--- src/rtl/wts_channel_mixer_pkg.sv ---
// Shared constants and helpers for the wavetable channel mixer and its scaler.
package wts_channel_mixer_pkg;

  // Envelope full scale and the shift that maps a full-scale envelope back to unity gain
  localparam int WTS_ENV_MAX     = 128;
  localparam int WTS_ENV_SHIFT   = 7;
  localparam int WTS_SAMPLE_BITS = 8;
  localparam int WTS_VOL_BITS    = 4;

  // Channel count shared with the envelope and register blocks
  localparam int WTS_CHANNELS    = 5;

  // Width of the channel-select bus driven back to the upstream mux
  localparam int WTS_INDEX_BITS  = 3;

  // One scaled channel term: -128..127 times 0..15 fits in 12 signed bits
  localparam int WTS_TERM_BITS   = 12;

  typedef logic signed [WTS_SAMPLE_BITS-1:0] wts_sample_t;
  typedef logic signed [WTS_TERM_BITS-1:0]   wts_term_t;

  // Envelope levels above full scale are treated as full scale
  function automatic logic [WTS_SAMPLE_BITS-1:0] wts_env_clamp(
    input logic [WTS_SAMPLE_BITS-1:0] env
  );
    if (env > WTS_SAMPLE_BITS'(WTS_ENV_MAX)) begin
      return WTS_SAMPLE_BITS'(WTS_ENV_MAX);
    end
    return env;
  endfunction

endpackage

--- src/rtl/wts_channel_scaler.sv ---
// Combinational per-channel gain: envelope scaling for the capture stage and
// volume scaling for the accumulate stage.
module wts_channel_scaler
  import wts_channel_mixer_pkg::*;
(
  input  logic signed [WTS_SAMPLE_BITS-1:0] sample,
  input  logic        [WTS_SAMPLE_BITS-1:0] envelope,
  output wts_sample_t                       scaled,
  input  wts_sample_t                       scaled_p1,
  input  logic        [WTS_VOL_BITS-1:0]    volume_p1,
  input  logic                              mute_p1,
  output wts_term_t                         term
);

  // Signed sample times a 9-bit non-negative envelope
  localparam int PROD_W = 2 * WTS_SAMPLE_BITS + 1;

  logic        [WTS_SAMPLE_BITS-1:0] env_clamped;
  logic signed [WTS_SAMPLE_BITS:0]   env_s;
  logic signed [PROD_W-1:0]          prod_full;
  logic signed [WTS_VOL_BITS:0]      vol_s;
  wts_term_t                         term_full;

  // Envelope clamp and multiply; the arithmetic shift floors toward minus infinity,
  // which keeps the result inside -128..127 for any clamped envelope.
  assign env_clamped = wts_env_clamp(envelope);
  assign env_s       = $signed({1'b0, env_clamped});
  assign prod_full   = PROD_W'(sample) * PROD_W'(env_s);
  assign scaled      = WTS_SAMPLE_BITS'(prod_full >>> WTS_ENV_SHIFT);

  // Volume multiply on the registered envelope-scaled value; muted channels add nothing
  assign vol_s     = $signed({1'b0, volume_p1});
  assign term_full = WTS_TERM_BITS'(scaled_p1) * WTS_TERM_BITS'(vol_s);
  assign term      = mute_p1 ? '0 : term_full;

endmodule

--- src/rtl/wts_channel_mixer.sv ---
// Time-multiplexed channel mixer: walks CHANNELS slots per frame, scales each
// channel by envelope and volume, sums the frame and presents a saturated sample.
module wts_channel_mixer
  import wts_channel_mixer_pkg::*;
#(
  parameter int CHANNELS = WTS_CHANNELS,
  parameter int OUT_BITS = 12
) (
  input  logic                              clk,
  input  logic                              nreset,
  input  logic                              active,
  output logic        [WTS_INDEX_BITS-1:0]  ch_index,
  input  logic signed [WTS_SAMPLE_BITS-1:0] ch_sample,
  input  logic        [WTS_SAMPLE_BITS-1:0] ch_envelope,
  input  logic        [WTS_VOL_BITS-1:0]    ch_volume,
  input  logic        [CHANNELS-1:0]        ch_mute,
  output logic signed [OUT_BITS-1:0]        sound_out,
  output logic                              sample_valid
);

  // Accumulator headroom covers CHANNELS worst-case terms
  localparam int ACC_W   = WTS_TERM_BITS + $clog2(CHANNELS);
  localparam int SLOT_W  = $clog2(CHANNELS + 2);
  localparam int OUT_MAX = (1 <<< (OUT_BITS - 1)) - 1;
  localparam int OUT_MIN = -(1 <<< (OUT_BITS - 1));

  localparam logic [SLOT_W-1:0] CH_SLOT   = SLOT_W'(CHANNELS);
  localparam logic [SLOT_W-1:0] LAST_SLOT = SLOT_W'(CHANNELS + 1);

  logic [SLOT_W-1:0]          ff_slot;
  logic [SLOT_W-1:0]          slot_next;
  logic                       capture;
  logic                       frame_close;
  logic                       mute_sel;

  wts_sample_t                scaled;
  wts_sample_t                scaled_p1;
  logic [WTS_VOL_BITS-1:0]    volume_p1;
  logic                       mute_p1;
  logic                       vld_p1;

  wts_term_t                  term;
  logic signed [ACC_W-1:0]    acc_p2;
  logic signed [ACC_W-1:0]    acc_sum;

  // Clamp the frame total into the output range
  function automatic logic signed [OUT_BITS-1:0] sat_out(input logic signed [ACC_W-1:0] v);
    int vi;
    vi = int'(v);
    if (vi > OUT_MAX) begin
      vi = OUT_MAX;
    end else if (vi < OUT_MIN) begin
      vi = OUT_MIN;
    end
    return OUT_BITS'(vi);
  endfunction

  assign slot_next   = (ff_slot == LAST_SLOT) ? '0 : ff_slot + SLOT_W'(1);
  assign capture     = (ff_slot != '0) && (ff_slot <= CH_SLOT);
  assign frame_close = (ff_slot == LAST_SLOT);
  assign acc_sum     = acc_p2 + ACC_W'(term);

  // Mute bit of the channel captured in this slot (slot s carries channel s-1)
  always_comb begin
    mute_sel = 1'b0;
    for (int i = 0; i < CHANNELS; i++) begin
      if (ff_slot == SLOT_W'(i + 1)) begin
        mute_sel = ch_mute[i];
      end
    end
  end

  wts_channel_scaler u_scaler (
    .sample    (ch_sample),
    .envelope  (ch_envelope),
    .scaled    (scaled),
    .scaled_p1 (scaled_p1),
    .volume_p1 (volume_p1),
    .mute_p1   (mute_p1),
    .term      (term)
  );

  // Slot counter and registered channel request, both advancing once per active pulse
  always_ff @(posedge clk or negedge nreset) begin
    if (!nreset) begin
      ff_slot  <= '0;
      ch_index <= '0;
    end else if (active) begin
      ff_slot  <= slot_next;
      ch_index <= (slot_next < CH_SLOT) ? WTS_INDEX_BITS'(slot_next) : '0;
    end
  end

  // ---- stage 1: capture envelope-scaled sample, volume and mute of channel s-1 ----
  always_ff @(posedge clk or negedge nreset) begin
    if (!nreset) begin
      vld_p1    <= 1'b0;
      scaled_p1 <= '0;
      volume_p1 <= '0;
      mute_p1   <= 1'b0;
    end else if (active) begin
      vld_p1 <= capture;
      if (capture) begin
        scaled_p1 <= scaled;
        volume_p1 <= ch_volume;
        mute_p1   <= mute_sel;
      end
    end
  end

  // ---- stage 2: accumulate volume-scaled terms; close the frame into sound_out ----
  always_ff @(posedge clk or negedge nreset) begin
    if (!nreset) begin
      acc_p2    <= '0;
      sound_out <= '0;
    end else if (active) begin
      if (frame_close) begin
        sound_out <= sat_out(acc_sum);
        acc_p2    <= '0;
      end else if (vld_p1) begin
        acc_p2 <= acc_sum;
      end
    end
  end

  // Strobe for exactly one clk after each frame close, independent of the active pulse
  always_ff @(posedge clk or negedge nreset) begin
    if (!nreset) begin
      sample_valid <= 1'b0;
    end else begin
      sample_valid <= active && frame_close;
    end
  end

endmodule
--- config.mk ---
export PLATFORM = ihp-sg13g2
export DESIGN_NAME = wts_channel_mixer
export DESIGN_NICKNAME = d
export VERILOG_FILES = /design/src/rtl/wts_channel_mixer_pkg.sv /design/src/rtl/wts_channel_scaler.sv /design/src/rtl/wts_channel_mixer.sv
export SDC_FILE = /design/constraint.sdc
export NUM_CORES = 1
export LEC_CHECK = 0
export BUFFER_PORTS_ARGS = -buffer_cell sg13g2_buf_2
export CAP_MARGIN = 20
export CORE_UTILIZATION = 40
export DETAILED_ROUTE_END_ITERATION = 8
export GPL_TIMING_DRIVEN = 0
export PLACE_DENSITY_LB_ADDON = 0.15
export SLEW_MARGIN = 40
export SYNTH_ARGS = -nofsm -noshare
export SYNTH_HDL_FRONTEND = slang
export SYNTH_SLANG_ARGS = --single-unit
--- constraint.sdc ---
create_clock -name clk -period 3.5 [get_ports clk]
set_input_delay 0.525 -clock clk [delete_from_list [all_inputs] [get_ports clk]]
set_output_delay 0.525 -clock clk [all_outputs]
set_load 0.02 [all_outputs]
==> summary.md <==
| Metric | Value |
|---|---|
| Pleak | `1130 nW` |
| CTS tree | `done` |
| Die height | `215 µm` |
| Design area | `14600 µm²` |
| Area Growth Syn to Fin | `13.0%` |
| Worst slack, placed | `-0.332 ns` |
| Slew HR | `86.9%` |
| Root Buffer | `buf_8` |
| DP HPWL | `23700 µm` |
| Worst ir drop on vdd | `19.8 mV` |
| WL/cell | `22.8 µm` |
| Number of global-route vias before repair | `7647` |
| Placed cell area | `13800 µm²` |
| Fill count | `2067` |
| Detail Route Antenna Nets | `0` |
| Die width | `215 µm` |
| CP Data Required Time | `3.55 ns` |
| Largest net degree at the start of global routing | `9` |
| Slew Viols, Final | `0` |
| Sequential element share of the synthesized area | `18.1%` |
| Routed wl Metal3 | `11900 µm` |
| Status | `finished clean` |
| Critical Path AT | `3.34 ns` |
| Synth Register Bits | `48` |
| Layout cell share with drive strength beyond 1 | `10.2%` |
| Simple-gate share of the synthesized area | `33.6%` |
| WS Path Type | `flip-flop to flip-flop` |
| Max Fclk | `0.304 GHz` |
| Critical path peak fanout | `8` |
| 1st-iter DRT viols | `359` |
| CTS buffer count | `9` |
| Starting density of the core | `40.6%` |
| IO Pins | `44` |
| Sw Ratio | `44.5%` |
| First-pass GRT wire length | `46100 µm` |
| Total congestion overflow | `0` |
| Vias | `7980` |
| CTS Buffer Depth | `2` |
| Fin crit share | `94.1%` |
| XOR/XNOR Fraction of Synth Area | `13.0%` |
| Non-filler cells, final | `1283` |
| Library cells used by synthesis | `36` |
| Gpl congestion | `0.498` |
| GR Util All Layers | `8.24%` |
| Worst-margin pin slew | `0.328 ns` |
| Via density | `6.22` |
| Combinational share of power | `75.8%` |
| Mapped cell area | `13000 µm²` |
| Clk slew on worst S/H paths | `0.03 ns` |
| Hold/Removal Path Class | `flip-flop to flip-flop` |
| Setup WS post-layout | `0.208 ns` |
| RSZ-0062 raised after global routing | `yes` |
| Switching power | `2.89 mW` |
| DR pass1 iterations | `5` |
| Tapcell count | `0` |
| Final wirelength | `29300 µm` |
| Crit path launch type | `flip-flop` |
| Max_cap viols | `0` |
| Fin Clk Skew | `0.00607 ns` |
| Clock Latency Late Sink | `0.18 ns` |
| Metal2 Wirelength | `16200 µm` |
| Drt drc | `0` |
| Initial antenna violation count | `0` |
| CTS sink cnt | `48` |
| Max-fanout violation count | `0` |
| CP endpoint kind | `flip-flop` |
| Fin nets | `1313` |
| Main combinational cell family by area after synthesis | `simple AND/OR/NAND/NOR gates` |
| Cell Int Power | `3.61 mW` |
| Clk pwr share | `5.3%` |
| Syn avg cell area | `11.6 µm²` |
| Gate Count Post-Synth | `1115` |
| Mapped Nets | `1143` |
| Cell count after placement | `1218` |
| Hold-fix buffer count after cts | `0` |
| Compound-Gate Fraction of Synth Area | `23.6%` |
| Setup Viol. Count Final | `0` |
| Htree depth | `3` |
| Post-synthesis mux area share | `3.22%` |
| Pwr Density | `444 nW/µm²` |
| Die area | `46200 µm²` |
| Final Hold Viols | `0` |
| Rows | `47` |
| Sequential Power Share | `18.9%` |
| Total Power | `6.50 mW` |
| Hold_ws | `0.288 ns` |
| Ys Warns | `1` |
| Min cycle time layout | `3.29 ns` |
| Port bufs | `37` |
| Detail Route Metal4 WL | `1190 µm` |
| Core ar. | `31900 µm²` |
| Antenna fix cells | `0` |
==> per-stage QoR <==
step | util, % | setup TNS (ns)
2_1_floorplan | - | 0
3_3_place_gp | 41.7 | -0.0446
3_5_place_dp | 43.2 | -3.52
4_1_cts | 44.3 | 0
5_1_grt | 45.9 | -0.367
6_report | 45.9 | 0
==> cells in the mapped netlist <==
cell / number / area share [%]
nor2_1: 75 / 4.2
nor2b_1: 25 / 1.8
nand3_1: 47 / 3.3
a22oi_1: 38 / 3.2
dfrbpq_1: 48 / 18
nand2_1: 159 / 8.9
or4_1: 2 / 0.22
nor4_1: 4 / 0.34
a21oi_2: 4 / 0.45
nor3_2: 1 / 0.13
and2_1: 36 / 2.5
mux2_1: 23 / 3.2
nand3b_1: 17 / 1.7
buf_8: 8 / 1.5
buf_16: 1 / 0.35
buf_4: 4 / 0.45
and2_2: 2 / 0.17
a21oi_1: 79 / 5.5
or3_1: 11 / 1.1
or4_2: 1 / 0.13
a21o_2: 5 / 0.56
xnor2_1: 87 / 9.7
or2_1: 20 / 1.4
inv_1: 42 / 1.8
and3_1: 11 / 1.1
nor3_1: 32 / 2.2
buf_1: 65 / 3.6
nand4_1: 21 / 1.8
and4_1: 3 / 0.34
nand2b_1: 30 / 2.1
a21o_1: 38 / 3.7
nand2_2: 3 / 0.25
o21ai_1: 112 / 7.8
xor2_1: 29 / 3.2
buf_2: 11 / 0.77
a221oi_1: 21 / 2.4
==> worst paths after layout <==
path	start	end	slack (ns)	cells past startpoint
worst max register to register	volume_p1[3]	sound_out[6]	0.21	24
worst min register to register	ch_index[2]	ch_index[2]	0.29	2
min in group asynchronous	nreset	scaled_p1[7]	0.73	2
max in group asynchronous	nreset	vld_p1	1.93	5
worst min-delay path	ch_index[2]	ch_index[2]	0.29	2
worst max-delay path	volume_p1[3]	sound_out[6]	0.21	24
==> cells by family (layout without fill, tap and decap cells) <==
logic type,after synthesis,after routing
xor+xnor,116,116
mux,23,23
compound gates,297,297
buf+inv,131,299
simple gates,500,500
flops,48,48
==> cell usage in the layout, fill, tap and decap left out, types with 2 or more instances in the layout <==
cell type / n
xnor2_1: 87
and4_1: 3
nor3_1: 29
and2_2: 2
inv_1: 42
nand2_2: 5
nand3_1: 47
buf_8: 23
buf_1: 157
or4_1: 2
o21ai_1: 112
and2_1: 36
xor2_1: 29
nand4_1: 21
a21oi_1: 75
buf_4: 12
dfrbpq_1: 43
dfrbpq_2: 5
nor2b_1: 25
or2_1: 20
a221oi_1: 21
nor4_1: 4
nor2_1: 74
mux2_1: 23
nand2b_1: 30
a22oi_1: 38
nor3_2: 4
nand2_1: 157
buf_2: 64
or3_1: 11
and3_1: 11
nand3b_1: 17
a21o_2: 5
a21o_1: 38
a21oi_2: 8
==> sequential cells by signal (all words and copies together) (netlist names) <==
register      count
sound_out        12
ch_index          3
vld_p1            1
volume_p1         4
ff_slot           3
acc_p2           15
mute_p1           1
sample_valid      1
scaled_p1         8
==> final cells by class <==
cell class	count	area (µm²)	area share, %
Buffer	89	898	6.13
Sequential cell	48	2360	16.1
Inverter	42	229	1.56
Timing Repair Buffer	159	1370	9.37
Clock buffer	9	212	1.45
Multi-Input combinational cell	936	9570	65.4
==> metal layers <==
layer	part of all wire, %	up-vias	GRT usage, %
Metal5	0	-	0
Metal1	-	4217	-
Metal3	41	187	12.2
Metal2	55	3576	21.4
Metal4	4.1	0	0.325
==> critical path, stage by stage, from the launching register on <==
cell and delay, ns:
dfrbpq_2 0.19, buf_8 0.07, buf_8 0.07, buf_8 0.07, buf_8 0.07, nand3b_1 0.10
a22oi_1 0.16, xor2_1 0.18, buf_1 0.11, nand3_1 0.15, nand4_1 0.13, and2_2 0.14
a21oi_2 0.08, xnor2_1 0.17, a21oi_2 0.11, or4_2 0.28, a21o_2 0.16, and4_1 0.11
buf_8 0.08, or2_1 0.10, a221oi_1 0.18, buf_4 0.15, buf_2 0.08, a21o_1 0.12
nand3_1 0.09
==> what timing repair did <==
action                     4_1_cts  5_1_grt
gates resized for setup         14       44
setup endpoints to repair       13       17
pin swaps                       10       41
setup buffers                   16       41
==> power by group through the flow <==
stage               combinational, mW  sequential, mW  clock, mW
finish                           4.93            1.23      0.343
floorplan                        3.51            1.25          0
detailed placement               4.41            1.23          0
CTS                              4.53            1.22      0.347
global placement                 4.30            1.23          0
global route                     5.43            1.25      0.368
(Power assumes the default switching activity.)
